==> config.mk <==
export PLATFORM = ihp-sg13g2
export DESIGN_NAME = alu_issue_ctrl
export DESIGN_NICKNAME = d
export VERILOG_FILES = /design/src/rtl/alu_pkg.sv /design/src/rtl/alu_op_decode.sv /design/src/rtl/alu_issue_ctrl.sv
export SDC_FILE = /design/constraint.sdc
export NUM_CORES = 1
export LEC_CHECK = 0
export BUFFER_PORTS_ARGS = -buffer_cell sg13g2_buf_2
export CORE_ASPECT_RATIO = 1.1
export CORE_UTILIZATION = 53
export DETAILED_ROUTE_END_ITERATION = 10
export PLACE_DENSITY = 0.84
export SLEW_MARGIN = 25
export SYNTH_ARGS = -nofsm -noshare
export SYNTH_HDL_FRONTEND = slang
export SYNTH_SLANG_ARGS = --single-unit
export TNS_END_PERCENT = 10
==> constraint.sdc <==
create_clock -name clk -period 1.3 [get_ports clk]
set_input_delay 0.13 -clock clk [delete_from_list [all_inputs] [get_ports clk]]
set_output_delay 0.13 -clock clk [all_outputs]
set_load 0.1 [all_outputs]
==> src/rtl/alu_pkg.sv <==
// Shared constants and types for the ALU issue controller.
package alu_pkg;

  localparam int unsigned OP_W   = 4;
  localparam int unsigned DATA_W = 8;
  localparam int unsigned RES_W  = 16;
  localparam int unsigned SEL_W  = 2;
  localparam int unsigned CNT_W  = 4;

  localparam logic [OP_W-1:0] OP_DIV = 4'b0001;
  localparam logic [OP_W-1:0] OP_ADD = 4'b0010;
  localparam logic [OP_W-1:0] OP_SUB = 4'b0011;
  localparam logic [OP_W-1:0] OP_MUL = 4'b0100;

  localparam logic [SEL_W-1:0] SEL_DIV = 2'b00;
  localparam logic [SEL_W-1:0] SEL_ADD = 2'b01;
  localparam logic [SEL_W-1:0] SEL_SUB = 2'b10;
  localparam logic [SEL_W-1:0] SEL_MUL = 2'b11;

  typedef enum logic [1:0] {
    IDLE    = 2'd0,
    DRIVE   = 2'd1,
    CAPTURE = 2'd2,
    RESP    = 2'd3
  } state_t;

endpackage

==> src/rtl/alu_op_decode.sv <==
// Combinational opcode decoder: legality, arithmetic select and op flags.
module alu_op_decode
  import alu_pkg::*;
(
  input  logic [OP_W-1:0]  opcode,
  output logic             legal_c,
  output logic [SEL_W-1:0] sel_c,
  output logic             is_sub_c,
  output logic             is_div_c
);

  always_comb begin
    legal_c  = 1'b0;
    sel_c    = SEL_DIV;
    is_sub_c = 1'b0;
    is_div_c = 1'b0;
    case (opcode)
      OP_DIV: begin
        legal_c  = 1'b1;
        sel_c    = SEL_DIV;
        is_div_c = 1'b1;
      end
      OP_ADD: begin
        legal_c = 1'b1;
        sel_c   = SEL_ADD;
      end
      OP_SUB: begin
        legal_c  = 1'b1;
        sel_c    = SEL_SUB;
        is_sub_c = 1'b1;
      end
      OP_MUL: begin
        legal_c = 1'b1;
        sel_c   = SEL_MUL;
      end
      default: ;
    endcase
  end

endmodule

==> src/rtl/alu_issue_ctrl.sv <==
// Issues one request at a time to an external arithmetic unit and returns its result.
// Optional ALU_DIVZERO_TRAP_EN: divide with b==0 responds with err instead of issuing.
module alu_issue_ctrl
  import alu_pkg::*;
#(
  parameter int unsigned SETTLE = 1
) (
  input  logic              clk,
  input  logic              rst,
  input  logic              in_valid,
  output logic              in_ready,
  input  logic [OP_W-1:0]   opcode,
  input  logic [DATA_W-1:0] a,
  input  logic [DATA_W-1:0] b,
  output logic              out_valid,
  input  logic              out_ready,
  output logic [RES_W-1:0]  result,
  output logic              sign,
  output logic              err,
  output logic [DATA_W-1:0] arith_a,
  output logic [DATA_W-1:0] arith_b,
  output logic [SEL_W-1:0]  arith_sel,
  output logic              arith_enable_low,
  input  logic [RES_W-1:0]  arith_y
);

  state_t             state, state_nxt;
  logic [CNT_W-1:0]   cnt, cnt_nxt;
  logic               is_sub, is_sub_nxt;
  logic               in_ready_nxt, out_valid_nxt, sign_nxt, err_nxt, enable_low_nxt;
  logic [RES_W-1:0]   result_nxt;
  logic [DATA_W-1:0]  arith_a_nxt, arith_b_nxt;
  logic [SEL_W-1:0]   arith_sel_nxt;

  logic               dec_legal_c, dec_is_sub_c, dec_is_div_c, trap_c;
  logic [SEL_W-1:0]   dec_sel_c;

  alu_op_decode u_decode (
    .opcode   (opcode),
    .legal_c  (dec_legal_c),
    .sel_c    (dec_sel_c),
    .is_sub_c (dec_is_sub_c),
    .is_div_c (dec_is_div_c)
  );

`ifdef ALU_DIVZERO_TRAP_EN
  assign trap_c = dec_is_div_c && (b == '0);
`else
  logic div_unused;
  assign div_unused = dec_is_div_c;
  assign trap_c     = 1'b0;
`endif

  // Next-state and next-output logic; every output is registered from here.
  always_comb begin
    state_nxt     = state;
    cnt_nxt       = cnt;
    is_sub_nxt    = is_sub;
    result_nxt    = result;
    sign_nxt      = sign;
    err_nxt       = err;
    arith_a_nxt   = arith_a;
    arith_b_nxt   = arith_b;
    arith_sel_nxt = arith_sel;
    case (state)
      IDLE: begin
        if (in_valid && in_ready) begin
          if (!dec_legal_c || trap_c) begin
            state_nxt  = RESP;
            err_nxt    = 1'b1;
            result_nxt = '0;
            sign_nxt   = 1'b0;
          end else begin
            state_nxt     = DRIVE;
            cnt_nxt       = '0;
            arith_a_nxt   = a;
            arith_b_nxt   = b;
            arith_sel_nxt = dec_sel_c;
            is_sub_nxt    = dec_is_sub_c;
          end
        end
      end
      DRIVE: begin
        if (cnt == CNT_W'(SETTLE - 1)) state_nxt = CAPTURE;
        else                           cnt_nxt   = cnt + CNT_W'(1);
      end
      CAPTURE: begin
        result_nxt = arith_y;
        sign_nxt   = is_sub && (arith_a < arith_b);
        err_nxt    = 1'b0;
        state_nxt  = RESP;
      end
      RESP: begin
        if (out_ready) state_nxt = IDLE;
      end
      default: state_nxt = IDLE;
    endcase
    in_ready_nxt   = (state_nxt == IDLE);
    out_valid_nxt  = (state_nxt == RESP);
    enable_low_nxt = !((state_nxt == DRIVE) || (state_nxt == CAPTURE));
  end

  always_ff @(posedge clk) begin
    if (rst) begin
      state            <= IDLE;
      cnt              <= '0;
      is_sub           <= 1'b0;
      in_ready         <= 1'b1;
      out_valid        <= 1'b0;
      result           <= '0;
      sign             <= 1'b0;
      err              <= 1'b0;
      arith_a          <= '0;
      arith_b          <= '0;
      arith_sel        <= SEL_DIV;
      arith_enable_low <= 1'b1;
    end else begin
      state            <= state_nxt;
      cnt              <= cnt_nxt;
      is_sub           <= is_sub_nxt;
      in_ready         <= in_ready_nxt;
      out_valid        <= out_valid_nxt;
      result           <= result_nxt;
      sign             <= sign_nxt;
      err              <= err_nxt;
      arith_a          <= arith_a_nxt;
      arith_b          <= arith_b_nxt;
      arith_sel        <= arith_sel_nxt;
      arith_enable_low <= enable_low_nxt;
    end
  end

endmodule

# == Word level (Yosys, flattened, before mapping) ==
# Index checks and enable logic that the tools add are counted.
# totals
regBits,46
elab_cells,62
in_bits,40
# classes
n_eq_ne,14
mux,21
n_lt_le_gt_ge,1
reduce_logical,13
add_sub_neg,1
# op_table
cell,count
$mux W16,2
$pmux W16 S2,1
$mux W4,3
$eq A2 B2 Y1 const B,4
$eq A4 B2 Y1 const B,2
$lt A8 B8 Y1,1
$mux W2,4
$ne A2 B2 Y1 const B,4
$pmux W2 S4,1
$pmux W4 S2,1
$mux W1,6
$pmux W2 S3,1
$reduce_and A3 Y1,2
$add A4 B1 Y4 const B,1
$eq A2 B1 Y1 const B,2
$eq A4 B1 Y1 const B,1
$eq A4 B3 Y1 const B,1
$logic_not A2 Y1,2
$logic_not A4 Y1,1
$pmux W1 S2,2
$reduce_and A4 Y1,1
$reduce_bool A2 Y1,2
$reduce_or A4 Y1,1
$logic_and A1 B1 Y1,2
other kinds (2),2

# == Depth between registers and ports, before layout ==
# Gate-level depths: netlist of run 1.
# logic_depth
depth_word,9
depth_mapped,7

# == By module ==
# A second synthesis of run 1 with hierarchy kept.
# unflattened
cells_unflattened,248
area_unflattened_um2,4343.6
# modules_own_cells
module,area_each_um2,n_inst,cells_per_inst
alu_issue_ctrl,4225.7,1,237
alu_op_decode,117.9,1,11

# == Worst setup path after synthesis of run 1 ==
# Ideal clock, no wire load.
# synth_path
path_type,reg-to-reg
start,register in_ready
end,register cnt[2]
synth_period_minus_slack_ns,1.250
arrival_time_ns,1.128
t_required_ns,1.178
path_slack_ns,0.050
path_buffers,0
path_stages_with_launch,5
path_cell_list,dfrbpq_1 > and2_1 > nand4_1 > a21oi_1 > mux2_1
# synth_via
elab_chain_len,3
# synth_rtl
item,line_no,text
from (decl),alu_issue_ctrl.sv:11,"output logic in_ready,"
from (signal assigned),alu_issue_ctrl.sv:121,in_ready <= in_ready_nxt;
$logic_and A1 B1 Y1,alu_issue_ctrl.sv:67,if (in_valid && in_ready) begin
$ne A2 B2 Y1 (no line),-,
$reduce_and A4 Y1 (no line),-,
to (signal assigned),alu_issue_ctrl.sv:119,cnt <= cnt_nxt;
to (decl),alu_issue_ctrl.sv:28,"logic [CNT_W-1:0] cnt, cnt_nxt;"
# No other way between the ends.
# A chain may end at the register's enable or synchronous reset.

# == Final worst setup path of run 1 ==
# layout_path
start,register state[1]
end,register result[1]
# layout_via
elab_chain_len,3
word_cells_on_any_way,7
# layout_rtl
item,line_no,text
from (decl),alu_issue_ctrl.sv:27,"state_t state, state_nxt;"
from (signal assigned),alu_issue_ctrl.sv:118,state <= state_nxt;
$eq A2 B2 Y1 or $logic_not A2 Y1 (tied branches),alu_issue_ctrl.sv:65,case (state)
$reduce_bool A2 Y1 (no line) or $ne A2 B2 Y1 (tied branches),-,
$reduce_and A3 Y1 (no line),-,
to (signal assigned),alu_issue_ctrl.sv:123,result <= result_nxt;
to (decl),alu_issue_ctrl.sv:17,"output logic [RES_W-1:0] result,"
# Several ways; a longest one is shown, not always the timed one.

==> results.md, run 1 <==
- Status: finished, final reports clean
- CP Class: flip-flop to flip-flop
- Busiest layer in global routing: Metal2
- Commonest cells after routing, fill and taps aside: buf_2, a21oi_1, dfrbpq_1, tiehi, o21ai_1
- Avg WL per Cell: 21.3 µm
- Hold buffers post-CTS: 0
- Initial DRC Count: 223
- Clk_skew: 0.00422 ns
- Htree depth: 3
- Final min period: 1.15 ns
- Initial antenna violation count: 0
- DR vias/cell: 5.44
- Register area share after synthesis: 0.500
- Setup Buffers After CTS: 0
- Ant diodes: 0
- Routability cong.: 0.518
- Synth Instances: 279
- Critical path peak fanout: 8
- Die area: 16,200 µm²
- GRT overflow: 0
- Flops & latches, synth: 46
- # Max-Cap Violations: 0
- CTS tree: done
- Initial core utilization: 0.545
- Critical path arrival: 1.26 ns
- CP startpoint kind: flip-flop
- Post-layout nets: 465
- Yosys warns: 1
- Cts bufs inserted: 9
- Highest Clock Rate: 871 MHz
- Clk Latency, worst-skew pair: 0.23 ns
- Site Rows: 25
- FF-to-FF End: result[1]$_SDFFE_PP0P_
- Util after Layout: 0.682
- Count of cells resized by post-cts repair: 0
- DP HPWL: 7240 µm
- Critical R2R Launch: state[1]$_SDFF_PP0_
- Metal4 GRT Util: 0.00146
- Min Hold Slack: 0.0714 ns
- DRC: 0
- Min-delay worst type: primary input to flip-flop
- Pwr/cell area: 581 nW/µm²
- R2R depth: 6
- Critical Path RT: 1.41 ns
- DR pass1 iterations: 4
- Least-Margin Pin Slew: 0.278 ns
- Vias in the first global route: 2,451
- Die width: 123 µm
- Cell Area, Synth: 4500 µm²
- Final ANT Viol Nets: 0
- Slew HR: 0.889
- Area Overhead vs Synth: 25.0%
- Hold Path Depth: 3
- N_taps: 0
- Hold endpoint: result[15]$_SDFFE_PP0P_
- Largest net degree at the start of global routing: 9
- Metal2 GRT Util: 0.212
- Total track usage: 0.0795
- Die height: 132 µm
- R2R setup slack: 0.15 ns
- Mapped Avg Cell Area: 16.1 µm²
- Sink Count: 46
- RSZ-0062 raised after global routing: false
- Most common cell after layout, fill and taps aside: buf_2
- Share of cells above drive strength 1: 0.226
- Core box area: 8260 µm²
- Post-Route WL: 9060 µm
- Setup TNS: 0 ns
- Final Hold Violating Endpoints: 0
- Clk root buf: buf_4
- Max rail drop VDD: 7.63 mV
- First-pass GRT wire length: 14,800 µm
- Worst Hold Launch: arith_y[15]
- Max Root-Sink Buffers: 2
- Routed via count: 2,311
- Max Slew Vio Count: 0
- Setup ws final: 0.151 ns
- DP Worst Slack: 0.109 ns
- Port Buf Inserts: 78
- Max-fanout violation count: 0
- Crit path capture type: flip-flop
- LEAKAGE: 190 nW
- Tcrit/Tclk final: 0.884
- Clock transition at path regs: 0.05 ns
- Ports: 79
- Metal3 Use GR: 0.117
- Count of cell types in the netlist: 30
- Final setup vio count: 0
final cells by class:
type                       instances  area [µm²]
clock inverter                     2        10.9
tie                               46         334
inverter                           7        38.1
timing repair buffer             113         991
fill                             439        2630
multi-input combinational        202        1870
sequential                        46        2250
clock buffer                       9         131
report_power, final:
part	total [mW]	switching, mW	internal, mW
registers	2.04	0.0301	2.01
clock network	0.562	0.303	0.259
logic	0.667	0.483	0.183
total	3.27	0.817	2.45
cells in the mapped netlist:
| cell type | count | area share |
|---|---|---|
| nor4_1 | 3 | 0.0073 |
| buf_2 | 7 | 0.014 |
| or3_2 | 1 | 0.0032 |
| and2_1 | 1 | 0.0020 |
| buf_16 | 2 | 0.020 |
| and3_1 | 1 | 0.0028 |
| a21oi_1 | 49 | 0.099 |
| or4_1 | 1 | 0.0032 |
| a221oi_1 | 1 | 0.0032 |
| o21ai_1 | 41 | 0.083 |
| nor2b_1 | 25 | 0.050 |
| nor3_1 | 4 | 0.0081 |
| or2_1 | 3 | 0.0060 |
| nand3_1 | 22 | 0.044 |
| xnor2_1 | 1 | 0.0032 |
| inv_1 | 7 | 0.0085 |
| buf_8 | 3 | 0.016 |
| nand2_1 | 21 | 0.034 |
| a22oi_1 | 2 | 0.0048 |
| mux2_1 | 3 | 0.012 |
| buf_1 | 7 | 0.011 |
| buf_4 | 4 | 0.013 |
| nand3b_1 | 1 | 0.0028 |
| nand4_1 | 5 | 0.012 |
| dfrbpq_1 | 46 | 0.50 |
| nor2_1 | 4 | 0.0064 |
| nand2b_1 | 10 | 0.020 |
| nor2_2 | 1 | 0.0024 |
| a21o_1 | 2 | 0.0056 |
| tiehi | 1 | 0.0016 |
state kept, by name (all words and copies together), names as in the netlist, 2 cells and up:
register and flops:
result 16, arith_a 8, arith_b 8, cnt 4, arith_sel 2, state 2
worst max path at each step:
stage / from / end / slack, ns / cells after the start
2_1_floorplan: in_ready$_SDFF_PP1_ / cnt[2]$_SDFFE_PP0P_ / 0.05 / 4
3_3_place_gp: opcode[0] / arith_b[4]$_SDFFE_PP0P_ / 0.16 / 7
3_5_place_dp: opcode[0] / arith_a[4]$_SDFFE_PP0P_ / 0.11 / 7
4_1_cts: state[1]$_SDFF_PP0_ / result[5]$_SDFFE_PP0P_ / 0.13 / 5
5_1_grt: state[1]$_SDFF_PP0_ / result[8]$_SDFFE_PP0P_ / 0.04 / 6
6_report: state[1]$_SDFF_PP0_ / result[1]$_SDFFE_PP0P_ / 0.15 / 6
logic make-up (layout without fill, tap and decap cells):
| kind of cell | Yosys count | in the layout | share of synthesized area |
|---|---|---|---|
| multiplexers | 3 | 3 | 0.0121 |
| AND/OR/NAND/NOR | 103 | 103 | 0.205 |
| buffers and inverters | 30 | 131 | 0.0826 |
| AO/OA/AOI/OAI | 95 | 95 | 0.195 |
| other | 1 | 46 | 0.00161 |
| flip-flops | 46 | 46 | 0.500 |
| XOR/XNOR | 1 | 1 | 0.00322 |
per-layer routing:
| metal | part of all wire | up-vias | wire length [µm] |
|---|---|---|---|
| Metal1 | - | 1254 | - |
| Metal2 | 0.54 | 1014 | 4860 |
| Metal3 | 0.44 | 43 | 3940 |
| Metal4 | 0.029 | 0 | 260 |
| Metal5 | 0 | - | 0 |
worst max-delay path, stage by stage (launching register included):
cell and delay, ns:
dfrbpq_1 0.23, nor2b_1 0.20, buf_1 0.20, buf_1 0.20, nor2b_1 0.07, o21ai_1 0.05
a21oi_1 0.08
metrics by stage:
stage | total power, mW | instance area (µm²) | std cells
6_report | 3.27 | 5630 | 425
5_1_grt | 3.40 | 5630 | 425
4_1_cts | 3.29 | 5630 | 425
3_5_place_dp | 2.73 | 5490 | 414
3_3_place_gp | 2.72 | 5490 | 414
2_1_floorplan | 2.58 | 4830 | 324
Power figures use the tool's default switching activity.
==> inputs of run 2 (changes only) <==
--- a/config.mk
+++ b/config.mk
@@ -5,9 +5,10 @@
 export SDC_FILE = /design/constraint.sdc
 export NUM_CORES = 1
 export LEC_CHECK = 0
+export ABC_AREA = 1
 export BUFFER_PORTS_ARGS = -buffer_cell sg13g2_buf_2
 export CORE_ASPECT_RATIO = 1.1
-export CORE_UTILIZATION = 53
+export CORE_UTILIZATION = 51
 export DETAILED_ROUTE_END_ITERATION = 10
 export PLACE_DENSITY = 0.84
 export SLEW_MARGIN = 25
==> results.md, run 2 <==
- Status: finished, final reports clean (unchanged)
- Max Slew Vio Count: 0 (unchanged)
- Final std cells w/o fill: 373 (was 425)
- Vias in the first global route: 1,920 (was 2,451)
- Routability cong.: 0.525 (was 0.518)
- Clock power frac: 0.134 (was 0.172)
- CP Launch Point: state[0]$_SDFF_PP0_ (was state[1]$_SDFF_PP0_)
- Count of cell types in the netlist: 26 (was 30)
- Clock transition at path regs: 0.05 ns (about the same)
- Cell Area, Synth: 3850 µm² (was 4500 µm²)
- FF-to-FF End: cnt[2]$_SDFFE_PP0P_ (was result[1]$_SDFFE_PP0P_)
- Ant diodes: 0 (unchanged)
- Setup TNS: 0 ns (unchanged)
- Final Hold Violating Endpoints: 0 (unchanged)
- R2R depth: 9 (was 6)
- Clk root buf: buf_4 (unchanged)
- Seq pwr share: 0.550 (was 0.624)
- Slew HR: 0.912 (was 0.889)
- Port Buf Inserts: 78 (unchanged)
- Critical Path RT: 1.39 ns (was 1.41 ns)
- Count of cells resized by post-cts repair: 0 (unchanged)
- DRC: 0 (unchanged)
- Pwr/cell area: 824 nW/µm² (was 581 nW/µm²)
- Critical path arrival: 1.21 ns (was 1.26 ns)
- Clk Latency, worst-skew pair: 0.23 ns (about the same)
- Initial core utilization: 0.536 (was 0.545)
- Ports: 79 (unchanged)
- N_taps: 0 (unchanged)
- CP startpoint kind: flip-flop (unchanged)
- Total track usage: 0.0734 (was 0.0795)
- Highest Clock Rate: 896 MHz (was 871 MHz)
- First-pass GRT wire length: 11,900 µm (was 14,800 µm)
- Yosys warns: 1 (unchanged)
- Final min period: 1.12 ns (was 1.15 ns)
- Die width: 118 µm (was 123 µm)
- Logic pwr share: 0.315 (was 0.204)
- Initial DRC Count: 100 (was 223)
- Hold buffers post-CTS: 0 (unchanged)
- Core box area: 7180 µm² (was 8260 µm²)
- Tcrit/Tclk final: 0.859 (was 0.884)
- # Max-Cap Violations: 0 (unchanged)
- Fraction of the mapped netlist area in simple logic gates: 0.157 (was 0.205)
- Final setup vio count: 0 (unchanged)
- Main synth FF type: dfrbpq_1 (unchanged)
- Cell Int Power: 2.76 mW (was 2.45 mW)
- DR pass1 iterations: 4 (unchanged)
- Largest register by flop count: result (unchanged)
- Worst Hold Launch: rst (was arith_y[15])
- Setup Buffers After CTS: 0 (unchanged)
- Crit path capture type: flip-flop (unchanged)
- Total placed cells including tap cells: 362 (was 414)
- CTS tree: done (unchanged)
- Post-Route WL: 7830 µm (was 9060 µm)
- RSZ-0062 raised after global routing: false (unchanged)
- Max rail drop VDD: 12.4 mV (was 7.63 mV)
- Total net switching power: 1.39 mW (was 0.817 mW)
- Xor/xnor share of the synthesized area: 0.0113 (was 0.00322)
- Critical path peak fanout: 5 (was 8)
- Least-Margin Pin Slew: 0.222 ns (was 0.278 ns)
- Post-synth top area cell: dfrbpq_1 (unchanged)
- Post-layout nets: 413 (was 465)
- LEAKAGE: 158 nW (was 190 nW)
- Largest family of logic cells by synthesized area: compound AO/OA/AOI/OAI gates (was simple AND/OR/NAND/NOR gates)
- Max-fanout violation count: 0 (unchanged)
- R2R setup slack: 0.18 ns (was 0.15 ns)
- Leading registers by flop count: result x16, arith_a x8, arith_b x8 (unchanged)
- Max Root-Sink Buffers: 2 (unchanged)
- Sink Count: 46 (unchanged)
- CP endpoint: cnt[2]$_SDFFE_PP0P_ (was result[1]$_SDFFE_PP0P_)
- Largest net degree at the start of global routing: 9 (unchanged)
- Avg WL per Cell: 21.0 µm (was 21.3 µm)
- Most common cell after layout, fill and taps aside: buf_2 (unchanged)
- Compound-cell area share of the yosys netlist: 0.173 (was 0.195)
- Top-count cell post-synth: dfrbpq_1 (was a21oi_1)
- Yosys top cell area share: 0.585 (was 0.500)
- Min-delay worst type: primary input to flip-flop (unchanged)
- Clk_skew: 0.00261 ns (was 0.00422 ns)
- Mapped Avg Cell Area: 16.5 µm² (was 16.1 µm²)
- DP HPWL: 6460 µm (was 7240 µm)
- Die height: 126 µm (was 132 µm)
- Share of cells above drive strength 1: 0.265 (was 0.226)
- Sw Share: 0.335 (was 0.250)
- Routed via count: 1,887 (was 2,311)
- List of most frequent post-synthesis cells: dfrbpq_1, nor2_1, nand2_1 (was a21oi_1, dfrbpq_1, o21ai_1)
- DR vias/cell: 5.06 (was 5.44)
- Synth Instances: 233 (was 279)
- Final Power: 4.15 mW (was 3.27 mW)
- Htree depth: 3 (unchanged)
- Area Overhead vs Synth: 30.7% (was 25.0%)
- Site Rows: 23 (was 25)
- Area contributors post-synth: dfrbpq_1, a21oi_1, nor2_1, nand2_1, a22oi_1 (was dfrbpq_1, a21oi_1, o21ai_1, nor2b_1, nand3_1)
- Cts bufs inserted: 9 (unchanged)
- Critical R2R Launch: state[0]$_SDFF_PP0_ (was state[1]$_SDFF_PP0_)
- Initial antenna violation count: 0 (unchanged)
- Max reg flops: 16 (unchanged)
- Flops & latches, synth: 46 (unchanged)
- Final ANT Viol Nets: 0 (unchanged)
- GRT overflow: 0 (unchanged)
- Register area share after synthesis: 0.585 (was 0.500)
- Post-synthesis mux area share: 0 (was 0.0121)
- Die area: 14,900 µm² (was 16,200 µm²)
- CP Class: flip-flop to flip-flop (unchanged)
- Commonest cells after routing, fill and taps aside: buf_2, dfrbpq_1, tiehi (was buf_2, a21oi_1, dfrbpq_1, tiehi, o21ai_1)
==> run 2: worst min-delay path by stage <==
stage,end,slack (ns),cells after the start
floorplan,result[0]$_SDFFE_PP0P_,0.26,2
global placement,arith_sel[0]$_SDFFE_PP0P_,0.29,2
detailed placement,arith_sel[0]$_SDFFE_PP0P_,0.29,2
CTS,sign$_SDFFE_PP0P_,0.08,2
global route,sign$_SDFFE_PP0P_,0.07,2
finish,sign$_SDFFE_PP0P_,0.09,2
==> run 2: cell families after synthesis <==
logic type	count (synthesis)
and+or+nand+nor	76
AOI/OAI and AO/OA	68
DFF	46
buffers and inverters	39
xor gates and xnor gates	3
other	1
==> run 2: metal layers <==
metal / wire (µm) / vias to the layer above / GRT usage
Metal3: 3540 / 29 / 0.113
Metal1: - / 1042 / -
Metal2: 4150 / 816 / 0.190
Metal4: 139 / 0 / 0
Metal5: 0 / - / 0
==> run 2: final cells by class <==
cell class | count | area [µm²]
multi-input combinational | 147 | 1310
tie | 46 | 334
clock inverter | 2 | 10.9
fill | 359 | 2140
inverter | 28 | 156
clock buffer | 9 | 131
timing repair buffer | 95 | 835
sequential | 46 | 2250
==> run 2: worst max-delay path, cell delays in order (launching register included) <==
cell and delay (ns):
dfrbpq_1 0.22, inv_2 0.06, nor2_1 0.15, inv_1 0.10
nor2_1 0.08, inv_1 0.06, nand2_2 0.07, nor2_2 0.04
xnor2_1 0.09, nor3_1 0.10
==> run 2: metrics by stage <==
step                      utilization  cell area (µm²)  hold WS (ns)  setup slack (ns)
after floorplan                     -             4180         0.258            0.0570
after global placement          0.681             4890         0.287             0.249
after detailed placement        0.681             4890         0.290             0.172
after CTS                       0.701             5030        0.0792             0.195
after global routing            0.701             5030        0.0703            0.0739
final                           0.701             5030        0.0865             0.183
==> run 2: power groups by stage <==
| stage | Combinational (mW) | Clock, mW | Sequential [mW] |
|---|---|---|---|
| 6_report | 1.31 | 0.556 | 2.28 |
| 5_1_grt | 1.39 | 0.616 | 2.30 |
| 4_1_cts | 1.31 | 0.567 | 2.28 |
| 3_5_place_dp | 1.30 | 0 | 2.31 |
| 3_3_place_gp | 1.29 | 0 | 2.30 |
| 2_1_floorplan | 0.422 | 0 | 2.90 |
